The PDK used here is IHP SG13G2 with a modified .lib file: the timing, capacitance and power values were changed, while the .lef, .gds and wire RC files are unchanged. All results below are for the modified .lib, and differ from what the original PDK gives.

$ cat src/rtl/if_stage_if.sv
// ============================================================================
// if_stage_if : instruction-memory request/response bundle for the fetch stage
// rev 1.0
// ============================================================================
`default_nettype none

interface if_stage_if;
  logic        imem_req;
  logic [31:0] imem_addr;
  logic        imem_ready;
  logic [31:0] imem_rdata;

  modport master (
    output imem_req,
    output imem_addr,
    input  imem_ready,
    input  imem_rdata
  );

  modport slave (
    input  imem_req,
    input  imem_addr,
    output imem_ready,
    output imem_rdata
  );
endinterface

`default_nettype wire

$ cat src/rtl/if_stage.sv
// ============================================================================
// if_stage : pipelined instruction fetch with IF/ID register, HALT detection
// and optional perf counters (define FETCH_PERF_CNT_EN).  rev 1.0
// ============================================================================
`default_nettype none

module if_stage #(
  parameter logic [31:0] RESET_PC   = 32'h0000_0000,
  parameter logic [31:0] NOP_INSTR  = 32'h0000_0013,
  parameter logic [31:0] HALT_INSTR = 32'h0000_0073
) (
  input  wire logic        clock,
  input  wire logic        reset,
  input  wire logic        stall,
  input  wire logic        flush,
  input  wire logic [31:0] branch_target,
  if_stage_if.master       imem,
  output logic [31:0]      PC,
  output logic [31:0]      instr,
  output logic             valid,
  output logic             halted,
  output logic [31:0]      fetch_count,
  output logic [31:0]      bubble_count
);

  typedef enum logic [0:0] {
    FETCH  = 1'b0,
    HALTED = 1'b1
  } state_t;

  state_t      state_q;
  logic [31:0] fetch_pc_q;
  logic [31:0] pc_q;
  logic [31:0] instr_q;
  logic        valid_q;

  // A capture happens only when the fetch side is live and nothing overrides it.
  logic capture_w;
  assign capture_w = !flush && !stall && (state_q == FETCH) && imem.imem_ready;

  always_ff @(posedge clock or posedge reset) begin
    if (reset) begin
      state_q    <= FETCH;
      fetch_pc_q <= RESET_PC;
      pc_q       <= 32'h0000_0000;
      instr_q    <= NOP_INSTR;
      valid_q    <= 1'b0;
    end else if (flush) begin
      state_q    <= FETCH;
      fetch_pc_q <= branch_target;
      pc_q       <= 32'h0000_0000;
      instr_q    <= NOP_INSTR;
      valid_q    <= 1'b0;
    end else if (stall) begin
      state_q    <= state_q;
    end else if (capture_w) begin
      pc_q       <= fetch_pc_q;
      instr_q    <= imem.imem_rdata;
      valid_q    <= 1'b1;
      fetch_pc_q <= fetch_pc_q + 32'd4;
      if (imem.imem_rdata == HALT_INSTR) begin
        state_q  <= HALTED;
      end
    end else begin
      pc_q       <= 32'h0000_0000;
      instr_q    <= NOP_INSTR;
      valid_q    <= 1'b0;
    end
  end

  assign imem.imem_req  = (state_q == FETCH);
  assign imem.imem_addr = fetch_pc_q;
  assign PC             = pc_q;
  assign instr          = instr_q;
  assign valid          = valid_q;
  assign halted         = (state_q == HALTED);

`ifdef FETCH_PERF_CNT_EN
  logic        bubble_w;
  logic [31:0] fetch_cnt_q;
  logic [31:0] fetch_cnt_d;
  logic [31:0] bubble_cnt_q;
  logic [31:0] bubble_cnt_d;

  // Flush always writes a bubble, even while decode is stalling.
  assign bubble_w = flush || (!stall && !capture_w);

  always_comb begin
    fetch_cnt_d  = fetch_cnt_q;
    bubble_cnt_d = bubble_cnt_q;
    if (capture_w && (fetch_cnt_q != 32'hFFFF_FFFF)) begin
      fetch_cnt_d = fetch_cnt_q + 32'd1;
    end
    if (bubble_w && (bubble_cnt_q != 32'hFFFF_FFFF)) begin
      bubble_cnt_d = bubble_cnt_q + 32'd1;
    end
  end

  always_ff @(posedge clock or posedge reset) begin
    if (reset) begin
      fetch_cnt_q  <= 32'h0000_0000;
      bubble_cnt_q <= 32'h0000_0000;
    end else begin
      fetch_cnt_q  <= fetch_cnt_d;
      bubble_cnt_q <= bubble_cnt_d;
    end
  end

  assign fetch_count  = fetch_cnt_q;
  assign bubble_count = bubble_cnt_q;
`else
  assign fetch_count  = 32'h0000_0000;
  assign bubble_count = 32'h0000_0000;
`endif

endmodule

`default_nettype wire

$ cat src/flat_wrapper.sv
// flat-port wrapper written by rule: the top's interface ports become plain ports
module if_stage_flat 
#(
  parameter logic [31:0] RESET_PC   = 32'h0000_0000,
  parameter logic [31:0] NOP_INSTR  = 32'h0000_0013,
  parameter logic [31:0] HALT_INSTR = 32'h0000_0073
)
  (clock, reset, stall, flush, branch_target, PC, instr, valid, halted, fetch_count, bubble_count, imem_imem_req, imem_imem_addr, imem_imem_ready, imem_imem_rdata);
  if_stage_if imem_i ();
  input  wire logic clock;
  input  wire logic reset;
  input  wire logic stall;
  input  wire logic flush;
  input  wire logic [31:0] branch_target;
  output logic [31:0] PC;
  output logic [31:0] instr;
  output logic valid;
  output logic halted;
  output logic [31:0] fetch_count;
  output logic [31:0] bubble_count;
  output wire logic [$bits(imem_i.imem_req)-1:0] imem_imem_req;
  output wire logic [$bits(imem_i.imem_addr)-1:0] imem_imem_addr;
  input wire logic [$bits(imem_i.imem_ready)-1:0] imem_imem_ready;
  input wire logic [$bits(imem_i.imem_rdata)-1:0] imem_imem_rdata;
  assign imem_imem_req = imem_i.imem_req;
  assign imem_imem_addr = imem_i.imem_addr;
  assign imem_i.imem_ready = imem_imem_ready;
  assign imem_i.imem_rdata = imem_imem_rdata;
  if_stage #(.RESET_PC(RESET_PC), .NOP_INSTR(NOP_INSTR), .HALT_INSTR(HALT_INSTR)) u_core (.clock(clock), .reset(reset), .stall(stall), .flush(flush), .branch_target(branch_target), .imem(imem_i), .PC(PC), .instr(instr), .valid(valid), .halted(halted), .fetch_count(fetch_count), .bubble_count(bubble_count));
endmodule
$ cat config.mk
export PLATFORM = ihp-sg13g2
export DESIGN_NAME = if_stage_flat
export DESIGN_NICKNAME = d
export VERILOG_FILES = /design/src/rtl/if_stage_if.sv /design/src/rtl/if_stage.sv /design/src/flat_wrapper.sv
export SDC_FILE = /design/constraint.sdc
export NUM_CORES = 1
export LEC_CHECK = 0
export BUFFER_PORTS_ARGS = -buffer_cell sg13g2_buf_2
export CELL_PAD_IN_SITES_DETAIL_PLACEMENT = 1
export CELL_PAD_IN_SITES_GLOBAL_PLACEMENT = 2
export CORE_MARGIN = 24
export CORE_UTILIZATION = 27
export DETAILED_ROUTE_END_ITERATION = 16
export GPL_ROUTABILITY_DRIVEN = 0
export GPL_TIMING_DRIVEN = 0
export LIB_FILES = /design/modified/sg13g2_stdcell_typ_1p20V_25C.lib
export PLACE_DENSITY = 0.8
export SYNTH_ARGS = -nofsm -noshare
export SYNTH_HDL_FRONTEND = slang
export SYNTH_SLANG_ARGS = --single-unit
$ cat constraint.sdc
create_clock -name clock -period 2.7 [get_ports clock]
set_clock_uncertainty 0.15 [all_clocks]
set_input_delay 0.405 -clock clock [delete_from_list [all_inputs] [get_ports clock]]
set_output_delay 0.405 -clock clock [all_outputs]
set_load 0.05 [all_outputs]
$ cat ihp-sg13g2_excerpts/config.mk
# Excerpt of ihp-sg13g2/config.mk
# The design's config.mk overrides what is set with ?=.
export DONT_USE_CELLS += \
sg13g2_lgcp_1 \
sg13g2_sighold \
sg13g2_slgcp_1 \
sg13g2_dfrbp_2
export CORE_MARGIN ?= 17.5
export PLACE_DENSITY ?= 0.65
export MIN_ROUTING_LAYER    ?= Metal2
export MAX_ROUTING_LAYER    ?= Metal5
$ cat ihp-sg13g2_excerpts/tech.lef
# Excerpt of ihp-sg13g2/lef/sg13g2_tech.lef
LAYER Metal1
  TYPE ROUTING ;
  DIRECTION HORIZONTAL ;
  PITCH 0.42 ;
  WIDTH 0.16 ;
END Metal1
LAYER Metal2
  TYPE ROUTING ;
  DIRECTION VERTICAL ;
  PITCH 0.48 ;
  WIDTH 0.20 ;
END Metal2
LAYER Metal3
  TYPE ROUTING ;
  DIRECTION HORIZONTAL ;
  PITCH 0.42 ;
  WIDTH 0.20 ;
END Metal3
LAYER Metal4
  TYPE ROUTING ;
  DIRECTION VERTICAL ;
  PITCH 0.48 ;
  WIDTH 0.20 ;
END Metal4
LAYER Metal5
  TYPE ROUTING ;
  DIRECTION HORIZONTAL ;
  PITCH 0.42 ;
  WIDTH 0.20 ;
END Metal5
# Excerpt of ihp-sg13g2/lef/sg13g2_stdcell.lef
SITE CoreSite
  CLASS CORE ;
  SIZE 0.48 BY 3.78 ;
END CoreSite
$ cat ihp-sg13g2_excerpts/setRC.tcl
# Excerpt of ihp-sg13g2/setRC.tcl
# kohm/um and pF/um, for estimates until the routed wires are extracted.
set_layer_rc -layer Metal2 -resistance 2.53519E-03 -capacitance 1.69121E-04
set_layer_rc -layer Metal3 -resistance 1.54329E-03 -capacitance 1.82832E-04
set_layer_rc -layer Metal4 -resistance 6.31424E-04 -capacitance 1.66454E-04
set_layer_rc -layer Metal5 -resistance 6.84051E-04 -capacitance 8.57431E-05
set_wire_rc -signal -resistance 2.07259E-03 -capacitance 1.73072E-04
set_wire_rc -clock -resistance 2.48603E-03 -capacitance 1.44812E-04
$ cat ihp-sg13g2_excerpts/modified/cells.lib
/* modified .lib (not the original values) */
/* Excerpt of the modified library that the flow read. Cells: for some kinds of gate, the type with
   the most total area after synthesis. Some cells of the worst setup path after synthesis are
   included. Some of that path's arcs have their delay table, with only the index points near the
   path's slews and loads. Further tables are examples, with their first few index points only.
   Everything else is left out. */
/* /design/modified/sg13g2_stdcell_typ_1p20V_25C.lib (modified) */
library (sg13g2_stdcell_typ_1p20V_25C) {
  delay_model : table_lookup;
  capacitive_load_unit (1,pf);
  leakage_power_unit : "1pW";
  time_unit : "1ns";
  voltage_unit : "1V";
  input_threshold_pct_fall : 50;
  input_threshold_pct_rise : 50;
  nom_voltage : 1.2;
  output_threshold_pct_fall : 50;
  output_threshold_pct_rise : 50;
  slew_lower_threshold_pct_fall : 20;
  slew_lower_threshold_pct_rise : 20;
  slew_upper_threshold_pct_fall : 80;
  slew_upper_threshold_pct_rise : 80;
  power_lut_template (POWER_7x7ds1) {
    variable_1 : input_transition_time;
    variable_2 : total_output_net_capacitance;
  }
  lu_table_template (TIMING_DELAY_7x7ds1) {
    variable_1 : input_net_transition;
    variable_2 : total_output_net_capacitance;
  }
  power_lut_template (passive_POWER_7x1ds1) {
    variable_1 : input_transition_time;
  }
  cell (sg13g2_a22oi_1) {
    area : 10.8486;
    cell_leakage_power : 108.315;
    pin (Y) {
      direction : "output";
      function : "!((A1*A2)+(B1*B2))";
      timing () {
        related_pin : "A1";
        timing_sense : negative_unate;
        timing_type : combinational;
        cell_rise (TIMING_DELAY_7x7ds1) {
          index_1 ("0.0186, 0.0966");
          index_2 ("0.001, 0.0234, 0.039");
          values ( \
            "0.0448825, 0.154006, 0.228865", \
            "0.0680832, 0.18165, 0.256819" \
          );
        }
      }
      internal_power () {
        related_pin : "B2";
        rise_power (POWER_7x7ds1) {
          index_1 ("0.0186, 0.0966, 0.174");
          index_2 ("0.001, 0.0234");
          values ( \
            "0.00194371, 0.00212725", \
            "0.0017448, 0.00195741", \
            "0.00178417, 0.00194283" \
          );
        }
      }
    }
    pin (A1) {
      direction : "input";
      capacitance : 0.00338293;
    }
    pin (A2) {
      direction : "input";
      capacitance : 0.0033743;
    }
    pin (B1) {
      direction : "input";
      capacitance : 0.00331128;
    }
    pin (B2) {
      direction : "input";
      capacitance : 0.00328678;
    }
  }
  cell (sg13g2_and2_1) {
    area : 9.072;
    cell_leakage_power : 72.9333;
    pin (X) {
      direction : "output";
      function : "(A*B)";
      timing () {
        related_pin : "A";
        timing_sense : positive_unate;
        timing_type : combinational;
        cell_rise (TIMING_DELAY_7x7ds1) {
          index_1 ("0.0186, 0.0966, 0.174");
          index_2 ("0.001, 0.0234");
          values ( \
            "0.051712, 0.105364", \
            "0.07682, 0.131231", \
            "0.0932966, 0.148352" \
          );
        }
      }
    }
    pin (A) {
      direction : "input";
      capacitance : 0.00340703;
    }
    pin (B) {
      direction : "input";
      capacitance : 0.0033984;
    }
  }
  cell (sg13g2_buf_1) {
    area : 7.2576;
    cell_leakage_power : 79.4282;
    pin (X) {
      direction : "output";
      function : "A";
      timing () {
        related_pin : "A";
        timing_sense : positive_unate;
        timing_type : combinational;
        cell_rise (TIMING_DELAY_7x7ds1) {
          index_1 ("0.0186, 0.0966, 0.174");
          index_2 ("0.001, 0.0234");
          values ( \
            "0.0397607, 0.092252", \
            "0.0663794, 0.119382", \
            "0.0830304, 0.136623" \
          );
        }
      }
      internal_power () {
        related_pin : "A";
        rise_power (POWER_7x7ds1) {
          index_1 ("0.0186, 0.0966");
          index_2 ("0.001, 0.0234");
          values ( \
            "0.00400009, 0.00428709", \
            "0.00381013, 0.00404538" \
          );
        }
      }
    }
    pin (A) {
      direction : "input";
      capacitance : 0.0024671;
    }
  }
  cell (sg13g2_dfrbpq_1) {
    area : 48.9888;
    cell_leakage_power : 260.363;
    pin (Q) {
      direction : "output";
      function : "IQ";
      timing () {
        related_pin : "CLK";
        timing_sense : non_unate;
        timing_type : rising_edge;
        cell_rise (TIMING_DELAY_7x7ds1) {
          index_1 ("0.0186, 0.0966");
          index_2 ("0.0648, 0.108, 0.18");
          values ( \
            "0.323272, 0.438033, 0.629243", \
            "0.35966, 0.474496, 0.665828" \
          );
        }
      }
    }
    pin (CLK) {
      direction : "input";
      capacitance : 0.00337901;
      internal_power () {
        rise_power (passive_POWER_7x1ds1) {
          index_1 ("0.0186, 0.0966, 0.174");
          values ( \
            "0.00950025, 0.00916803, 0.00919073" \
          );
        }
      }
    }
    pin (D) {
      direction : "input";
      capacitance : 0.00173194;
    }
    pin (RESET_B) {
      direction : "input";
      capacitance : 0.00620573;
    }
    ff (IQ,IQN) {
      clear : "RESET_B'";
      clocked_on : "CLK";
      next_state : "D";
    }
  }
  cell (sg13g2_inv_1) {
    area : 5.4432;
    cell_leakage_power : 51.6626;
    pin (Y) {
      direction : "output";
      function : "!(A)";
      timing () {
        related_pin : "A";
        timing_sense : negative_unate;
        timing_type : combinational;
        cell_rise (TIMING_DELAY_7x7ds1) {
          index_1 ("0.0186, 0.0966");
          index_2 ("0.001, 0.0234");
          values ( \
            "0.0211816, 0.0874438", \
            "0.0410284, 0.1312" \
          );
        }
      }
    }
    pin (A) {
      direction : "input";
      capacitance : 0.00358431;
    }
  }
  cell (sg13g2_mux2_1) {
    area : 18.144;
    cell_leakage_power : 150.267;
    pin (X) {
      direction : "output";
      function : "(!S*A0)+(S*A1)";
      timing () {
        related_pin : "A0";
        timing_sense : positive_unate;
        timing_type : combinational;
        cell_rise (TIMING_DELAY_7x7ds1) {
          index_1 ("0.0186, 0.0966");
          index_2 ("0.001, 0.0234");
          values ( \
            "0.0847611, 0.160528", \
            "0.122863, 0.198986" \
          );
        }
      }
    }
    pin (A0) {
      direction : "input";
      capacitance : 0.00342008;
    }
    pin (A1) {
      direction : "input";
      capacitance : 0.00354807;
    }
    pin (S) {
      direction : "input";
      capacitance : 0.00621188;
    }
  }
  cell (sg13g2_nand2_1) {
    area : 7.2576;
    cell_leakage_power : 51.9972;
    pin (Y) {
      direction : "output";
      function : "!(A*B)";
    }
    pin (A) {
      direction : "input";
      capacitance : 0.00288593;
    }
    pin (B) {
      direction : "input";
      capacitance : 0.00297812;
    }
  }
  cell (sg13g2_nand3_1) {
    area : 9.072;
    pin (Y) {
      direction : "output";
      function : "!(A*B*C)";
      timing () {
        related_pin : "C";
        timing_sense : negative_unate;
        timing_type : combinational;
        cell_rise (TIMING_DELAY_7x7ds1) {
          index_1 ("0.0186, 0.0966, 0.174");
          index_2 ("0.001, 0.0234");
          values ( \
            "0.0307589, 0.0939762", \
            "0.0605185, 0.1368", \
            "0.0776941, 0.171694" \
          );
        }
      }
    }
    pin (A) {
      direction : "input";
      capacitance : 0.00287977;
    }
    pin (B) {
      direction : "input";
      capacitance : 0.00300949;
    }
    pin (C) {
      direction : "input";
      capacitance : 0.00297917;
    }
  }
  cell (sg13g2_nand4_1) {
    area : 10.8864;
    pin (Y) {
      direction : "output";
      function : "!(A*B*C*D)";
      timing () {
        related_pin : "C";
        timing_sense : negative_unate;
        timing_type : combinational;
        cell_fall (TIMING_DELAY_7x7ds1) {
          index_1 ("0.174, 0.3294");
          index_2 ("0.001, 0.0234");
          values ( \
            "0.120308, 0.306907", \
            "0.146252, 0.352791" \
          );
        }
      }
    }
    pin (A) {
      direction : "input";
      capacitance : 0.00287103;
    }
    pin (B) {
      direction : "input";
      capacitance : 0.00301034;
    }
    pin (C) {
      direction : "input";
      capacitance : 0.00302907;
    }
    pin (D) {
      direction : "input";
      capacitance : 0.00299934;
    }
  }
  cell (sg13g2_nor4_1) {
    area : 10.8864;
    cell_leakage_power : 81.8047;
    pin (Y) {
      direction : "output";
      function : "!(A+B+C+D)";
    }
    pin (A) {
      direction : "input";
      capacitance : 0.00331529;
    }
    pin (B) {
      direction : "input";
      capacitance : 0.00333333;
    }
    pin (C) {
      direction : "input";
      capacitance : 0.00329929;
    }
    pin (D) {
      direction : "input";
      capacitance : 0.00314417;
    }
  }
  cell (sg13g2_nor4_2) {
    area : 21.7728;
    pin (Y) {
      direction : "output";
      function : "!(A+B+C+D)";
      timing () {
        related_pin : "C";
        timing_sense : negative_unate;
        timing_type : combinational;
        cell_rise (TIMING_DELAY_7x7ds1) {
          index_1 ("0.0966, 0.174, 0.3294");
          index_2 ("0.001, 0.0468");
          values ( \
            "0.0852221, 0.290545", \
            "0.0969992, 0.308519", \
            "0.113891, 0.344937" \
          );
        }
      }
    }
    pin (A) {
      direction : "input";
      capacitance : 0.00639236;
    }
    pin (B) {
      direction : "input";
      capacitance : 0.00634605;
    }
    pin (C) {
      direction : "input";
      capacitance : 0.00629599;
    }
    pin (D) {
      direction : "input";
      capacitance : 0.00614271;
    }
  }
  cell (sg13g2_o21ai_1) {
    area : 9.072;
    cell_leakage_power : 107.644;
    pin (Y) {
      direction : "output";
      function : "!((A1+A2)*B1)";
      timing () {
        related_pin : "A1";
        timing_sense : negative_unate;
        timing_type : combinational;
        cell_rise (TIMING_DELAY_7x7ds1) {
          index_1 ("0.0186, 0.0966, 0.174");
          index_2 ("0.001, 0.0234, 0.039");
          values ( \
            "0.0447838, 0.14983, 0.221759", \
            "0.0638834, 0.171541, 0.24366", \
            "0.0763023, 0.190123, 0.262505" \
          );
        }
      }
    }
    pin (A1) {
      direction : "input";
      capacitance : 0.00323669;
    }
    pin (A2) {
      direction : "input";
      capacitance : 0.00320698;
    }
    pin (B1) {
      direction : "input";
      capacitance : 0.00308124;
    }
  }
  cell (sg13g2_or4_1) {
    area : 14.5152;
    cell_leakage_power : 84.3941;
    pin (X) {
      direction : "output";
      function : "(A+B+C+D)";
      timing () {
        related_pin : "C";
        timing_sense : positive_unate;
        timing_type : combinational;
        cell_fall (TIMING_DELAY_7x7ds1) {
          index_1 ("0.0966, 0.174, 0.3294");
          index_2 ("0.001, 0.0234, 0.039");
          values ( \
            "0.188028, 0.27356, 0.314353", \
            "0.208966, 0.295336, 0.336178", \
            "0.242283, 0.331574, 0.373069" \
          );
        }
      }
    }
    pin (A) {
      direction : "input";
      capacitance : 0.00300191;
    }
    pin (B) {
      direction : "input";
      capacitance : 0.00289669;
    }
    pin (C) {
      direction : "input";
      capacitance : 0.00285869;
    }
    pin (D) {
      direction : "input";
      capacitance : 0.00276346;
    }
  }
  cell (sg13g2_tielo) {
    area : 7.2576;
    cell_leakage_power : 26.6101;
    pin (L_LO) {
      direction : "output";
      function : "0";
    }
  }
  cell (sg13g2_xor2_1) {
    area : 14.5152;
    cell_leakage_power : 92.4085;
    pin (X) {
      direction : "output";
      function : "(A^B)";
      timing () {
        related_pin : "A";
        timing_sense : non_unate;
        timing_type : combinational;
        cell_rise (TIMING_DELAY_7x7ds1) {
          index_1 ("0.0186, 0.0966");
          index_2 ("0.001, 0.0234, 0.039");
          values ( \
            "0.0422829, 0.13728, 0.202344", \
            "0.0628845, 0.161112, 0.226387" \
          );
        }
      }
    }
    pin (A) {
      direction : "input";
      capacitance : 0.00574527;
    }
    pin (B) {
      direction : "input";
      capacitance : 0.00513561;
    }
  }
}
# results with the modified .lib
## After elaboration in Yosys (flattened, before gate mapping)

Index checks and enable logic that the tools add are counted.

| storage, ports and cells | value |
|---|---|
| flip-flop bits (word level) | 98 |
| bits of input ports | 69 |

| cells by class | value |
|---|---|
| add/sub/neg operators | 1 |
| eq/ne operators | 2 |
| mux-type cells | 16 |
| bitwise operators | 1 |
| reduce and logical (&&, ||, !) cells | 9 |

Operators by type and width:

| kind | count |
|---|---|
| 2-to-1 mux 32 bit | 9 |
| adder 32 x 3 -> 32 bit, second input constant | 1 |
| equality test 32 x 7 -> 1 bit, second input constant | 1 |
| 2-to-1 mux 1 bit | 7 |
| nonzero test 2 bit | 2 |
| logical AND 1 bit | 3 |
| AND reduction 3 bit | 1 |
| logical NOT 1 bit | 2 |
| inequality test 2 x 1 -> 1 bit, second input constant | 1 |
| AND reduction 2 bit | 1 |
| inverter 1 bit | 1 |

## Depth between registers and ports, before layout

| logic depth | value |
|---|---|
| depth in word-level cells | 7 |
| gate-level depth with buffers | 6 |
| gate-level depth less buffers | 5 |

## Worst setup path before layout

OpenSTA, ideal clock, no wires.

| timing path | value |
|---|---|
| path type | reg2reg |
| from | reg u_core.fetch_pc_q[5], in the netlist u_core.imem.imem_addr[5] |
| to | reg u_core.fetch_pc_q[31], in the netlist u_core.imem.imem_addr[31] |
| data arrival time | 1165 ps |
| required time | 2436 ps |
| slack | 1270 ps |
| stages on the path, launching flop included | 6 |
| clock period less this slack | 1430 ps |
| path through | dfrbpq_1 nand4_1 nor4_2 nand4_1 or4_1 nand3_1 |

| on the way | value |
|---|---|
| cells in the longest elaborated chain, start to end | 4 |

Ends and longest elaborated chain:

| what | RTL line | source |
|---|---|---|
| start, declared | if_stage.sv:32 | `logic [31:0] fetch_pc_q;` |
| start signal, assigned | if_stage.sv:50 | `fetch_pc_q <= branch_target;` |
| start signal, assigned | if_stage.sv:60 | `fetch_pc_q <= fetch_pc_q + 32'd4;` |
| adder 32 x 3 -> 32 bit | if_stage.sv:60 |  |
| 2-to-1 mux 32 bit | if_stage.sv:56 | `end else if (capture_w) begin` |
| 2-to-1 mux 32 bit | if_stage.sv:54 | `end else if (stall) begin` |
| 2-to-1 mux 32 bit | if_stage.sv:48 | `end else if (flush) begin` |

Every way passes these cells. The select of a mux whose other input is x is not followed.
A chain may end at the register's enable or synchronous reset.

## Worst setup path after layout

| timing path | value |
|---|---|
| from | in stall |
| to | reg u_core.pc_q[10], in the netlist u_core.PC[10] |

| on the way | value |
|---|---|
| cells in the longest elaborated chain, start to end | 7 |
| elaborated cells on any way between the ends | 8 |
| classes of those cells | 1 x eq/ne; 3 x mux; 4 x reduce/logical |

Ends and longest elaborated chain:

| what | RTL line | source |
|---|---|---|
| start, declared | flat_wrapper.sv:12 | `input wire logic stall;` |
| logical NOT 1 bit | if_stage.sv:39 | `assign capture_w = !flush && !stall && (state_q == FETCH) && imem.imem_ready;` |
| logical AND 1 bit (3 in series) | if_stage.sv:39 |  |
| 2-to-1 mux 32 bit | if_stage.sv:56 |  |
| 2-to-1 mux 32 bit | if_stage.sv:54 |  |
| 2-to-1 mux 32 bit | if_stage.sv:48 |  |
| end signal, assigned | if_stage.sv:57 | `pc_q <= fetch_pc_q;` |
| end, declared | if_stage.sv:33 | `logic [31:0] pc_q;` |

Parallel ways exist; a longest one is shown, timed or not. The select of a mux whose other input is x is not followed.

## Cells and area after synthesis, for the excerpt's cell types

Cells by type:

| cell | count | area (µm²) |
|---|---|---|
| dfrbpq_1 | 98 | 4800.9 |
| a22oi_1 | 62 | 672.6 |
| buf_1 | 82 | 595.1 |
| inv_1 | 71 | 386.5 |
| nand2_1 | 42 | 304.8 |
| xor2_1 | 20 | 290.3 |
| o21ai_1 | 28 | 254.0 |
| nand4_1 | 16 | 174.2 |
| nand3_1 | 17 | 154.2 |
| nor4_1 | 9 | 98.0 |
| mux2_1 | 4 | 72.6 |
| and2_1 | 6 | 54.4 |
| nor4_2 | 2 | 43.5 |
| or4_1 | 1 | 14.5 |
| tielo | 1 | 7.3 |
| types not in the excerpt (16) | 38 | 417.3 |
| all cells | 497 | 8340.3 |

## Slew, load and delay along the worst setup path after synthesis

OpenSTA, ideal clock, no wires.

| start of the path | value |
|---|---|
| path type | reg2reg |
| clock arrival at the launching flip-flop | 0.0000 ns |

Arcs:

| cell | arc | transitions | slew at the input (ns) | fanout | load (pF) | cell delay (ns) |
|---|---|---|---|---|---|---|
| dfrbpq_1 | CLK->Q | rise->rise | 0.0000 | 8 | 0.0748 | 0.3410 |
| nand4_1 | C->Y | rise->fall | 0.2966 | 2 | 0.0097 | 0.2191 |
| nor4_2 | C->Y | fall->rise | 0.1704 | 4 | 0.0125 | 0.1494 |
| nand4_1 | D->Y | rise->fall | 0.1330 | 3 | 0.0110 | 0.1953 |
| or4_1 | C->X | fall->fall | 0.1836 | 1 | 0.0029 | 0.2182 |
| nand3_1 | C->Y | fall->rise | 0.0426 | 1 | 0.0017 | 0.0421 |

| end of the path | value |
|---|---|
| data arrival time | 1.1651 ns |
| required time | 2.4355 ns |
| slack | 1.2704 ns |

# results with the modified .lib
==> results_dict.tcl <==
set metrics [dict create \
    p_leak_nw 556 \
    cts_buffers 17 \
    grtUsagemetal2_pct 17.8 \
    rsz0062_at_grt "false" \
    syn_area_um2 8340 \
    end_kind "flop" \
    yosysUniqueCellTypes 31 \
    rows 45 \
    postSynthAreaPerCell_um2 16.8 \
    outcome "complete, but fails checks" \
    finalMaxSlewViolations 0 \
    grt_overflow 0 \
    setup_viol 0 \
    min_path_type "flop to flop" \
    io_pins 232 \
    antenna_left 0 \
    fmax_mhz 612 \
    cp_slowest_stage_delay_ns 0.20 \
    cp-start-kind "primary input" \
    layout.cells.non_filler 799 \
    antenna_found_initial 0 \
    io_buffer_count 167 \
    start_util_pct 27.9 \
    dr.first_iter.drc_count 176 \
    clk_pin_slew_ns 0.02 \
    post-route-period-util_pct 60.6 \
    cts_buffer_depth 2 \
    worst-path-stages 9 \
    wirelength_um 27200 \
    fp.dieH_um 224 \
    grt_usage_pct 7.23 \
    nets 856 \
    max-vdd-ir-drop_uv 4200 \
    cts_root_buf "buf_8" \
    power_frac_comb_pct 13.7 \
    ys_seq_elements 98 \
    use_metal3_pct 11.7 \
    path_common_cell "buf_1" \
    syn_inst 497 \
    area.growth.synth_to_final_pct 37.1 \
    critPathLaunch "stall" \
    cp_num_buf_inv 6 \
    cp_max_fo 8 \
    min-delay-start "u_core.instr[4]$_DFFE_PP1P_" \
    slowest_stage "nand2b_1" \
    h-tree-depth 4 \
    post-cts-setup-buffer-count 0 \
    cp_top_family "buffers and inverters" \
    drv_cap 0 \
    via_per_inst 5.32 \
    grt_pass1_vias 4714 \
    core-area_um2 29900 \
    required_ns 2.68 \
    cellPowerDensity_nw_per_um2 301 \
    tightest_slew_ns 0.454 \
    cts_tree "built" \
    r2r-end "u_core.imem.imem_addr[22]$_DFFE_PP0P_" \
    worst_r2r_startpoint "u_core.imem.imem_addr[11]$_DFFE_PP0P_" \
    arrival_ns 1.61 \
    cts-resized-gates 0 \
    fillers 2151 \
    hold_viol 0 \
    top_usage_layer "Metal2" \
    die-width_um 224 \
    path_cells "buf_2 -> nand2b_1 -> nor3_1 -> buf_1 -> buf_1 -> buf_1 -> buf_1 -> a22oi_1 -> inv_1" \
    cts_hold_buf 0 \
    metal4_usage_pct 0.103 \
    power_switching_uw 943 \
    drv_fanout 1 \
    die-area_um2 50100 \
    cts_sinks 98 \
    crit_end "u_core.PC[10]$_DFFE_PP0P_" \
    r2r_slack_ns 1.10 \
    vias 4254 \
    reg2reg_depth 7 \
    failed_checks "max-fanout violations" \
    swShare_pct 27.4 \
    grt_start_max_net_pins 17 \
    dominantRegCellSynth "dfrbpq_1" \
    p_seq_share_pct 53.0 \
    wl_per_cell_um 34.1 \
    slew-limit-headroom_pct 81.9 \
    grt_pass1_wl_um 39300 \
    drc 0 \
    drive_above_1_share_pct 23.9 \
    finalCriticalPeriod_ns 1.63 \
    ys_seq_area_share_pct 57.6 \
    first_pass_iters 4 \
    placedCellCount 768 \
    synth_warnings 1 \
    hpwl_um 22900 \
    clk_latency_ns 0.24 \
    nWellTaps 0 \
    internal_power_mw 2.50 \
    fin_setup_tns_ns 0 \
    n_antenna_cell 0 \
    clockPowerShare_pct 33.3 \
    path_class "primary input to flop" \
]
==> Yosys cell counts (3+ instances only) <==
cell      count  area (um^2)
buf_1        82          595
a22oi_1      62          673
nand2b_1      6         54.4
nand3_1      17          154
dfrbpq_1     98         4800
nor2_1        5         36.3
nor4_1        9         98.0
inv_1        71          386
nand4_1      16          174
xor2_1       20          290
nand2_1      42          305
mux2_1        4         72.6
and3_1        3         38.1
xnor2_1       4         58.1
nor2b_1       4         36.3
and2_1        6         54.4
o21ai_1      28          254
==> worst min path at each step <==
stage / depth (start not counted) / end / slack (ns)
2_1_floorplan: 2 / u_core.instr[0]$_DFFE_PP1P_ / 0.09
3_3_place_gp: 2 / u_core.instr[4]$_DFFE_PP1P_ / 0.10
3_5_place_dp: 2 / u_core.instr[4]$_DFFE_PP1P_ / 0.11
4_1_cts: 2 / u_core.instr[4]$_DFFE_PP1P_ / 0.11
5_1_grt: 2 / u_core.instr[4]$_DFFE_PP1P_ / 0.12
6_report: 2 / u_core.instr[4]$_DFFE_PP1P_ / 0.11
==> layout make-up <==
| cell class | instances | area [um^2] | area share (%) |
|---|---|---|---|
| Tie cell | 64 | 464 | 4.06 |
| Buffer | 86 | 648 | 5.66 |
| Timing Repair Buffer | 208 | 1810 | 15.8 |
| Inverter | 71 | 388 | 3.39 |
| Multi-Input combinational cell | 241 | 2500 | 21.9 |
| Clock buffer | 17 | 749 | 6.55 |
| Sequential cell | 98 | 4800 | 42.0 |
| Clock inverter | 14 | 76.2 | 0.666 |
==> logic make-up (layout without fill, tap and decap cells) <==
group                     after synthesis  after routing  share of synthesized area [%]
and+or+nand+nor                       119            119                           13.3
buffers and inverters                 157            396                           12.4
DFF                                    98             98                           57.6
muxes                                   4              4                          0.870
AOI/OAI and AO/OA                      94             94                           11.6
xor gates and xnor gates               24             24                           4.18
other                                   1             64                         0.0870
==> registers in the layout, indices dropped and copies added (netlist names) <==
signal                 flops
u_core.valid               1
u_core.imem.imem_addr     32
u_core.PC                 32
u_core.halted              1
u_core.instr              32
==> placed cells by master (no fill, tap or decap) <==
cell | netlist | final
buf_2 | 1 | 168
buf_1 | 82 | 123
dfrbpq_1 | 98 | 98
inv_1 | 71 | 84
tielo | 1 | 64
a22oi_1 | 62 | 62
nand2_1 | 42 | 42
o21ai_1 | 28 | 28
xor2_1 | 20 | 20
nand3_1 | 17 | 17
nand4_1 | 16 | 16
buf_16 | 0 | 16
nor4_1 | 9 | 9
and2_1 | 6 | 6
nand2b_1 | 6 | 6
nor2_1 | 5 | 5
nor2b_1 | 4 | 4
xnor2_1 | 4 | 4
mux2_1 | 4 | 4
and3_1 | 3 | 3
and4_1 | 2 | 2
a21oi_1 | 2 | 2
buf_4 | 2 | 2
nor3_1 | 2 | 2
a21o_1 | 2 | 2
nor4_2 | 2 | 2
nor3_2 | 1 | 1
or3_1 | 1 | 1
dlygate4sd1_1 | 1 | 1
inv_2 | 0 | 1
or4_1 | 1 | 1
nand3b_1 | 1 | 1
or2_1 | 1 | 1
buf_8 | 0 | 1
==> worst register-to-register path: stages, from the launching register on <==
cell	delay, ns
dfrbpq_1	0.26
nand3_1	0.17
nor4_1	0.23
buf_4	0.13
buf_1	0.14
nand4_1	0.23
nor3_1	0.11
nand2b_1	0.08
==> power groups by stage <==
stage,Sequential [mW],Combinational [mW],Clock (mW)
floorplan,1.95,0.202,0
detailed placement,1.84,0.472,0
finish,1.83,0.474,1.15
CTS,1.83,0.472,1.18
global route,1.84,0.513,1.23
global placement,1.84,0.452,0
==> per-layer routing <==
metal	up-vias	wire, um
Metal5	-	0
Metal4	0	378
Metal3	40	12300
Metal2	1986	14500
Metal1	2228	-
==> through the flow <==
step	hold WS, ns	utilization [%]	total power [mW]	area (um^2)	worst slack (ns)
6_report	0.108	38.3	3.45	11400	1.07
5_1_grt	0.115	38.3	3.58	11400	0.890
4_1_cts	0.113	38.3	3.48	11400	1.06
3_5_place_dp	0.106	35.5	2.31	10600	0.798
3_3_place_gp	0.102	34.5	2.30	10300	0.367
2_1_floorplan	0.0930	-	2.16	8800	0.873
(Power assumes the default switching activity.)
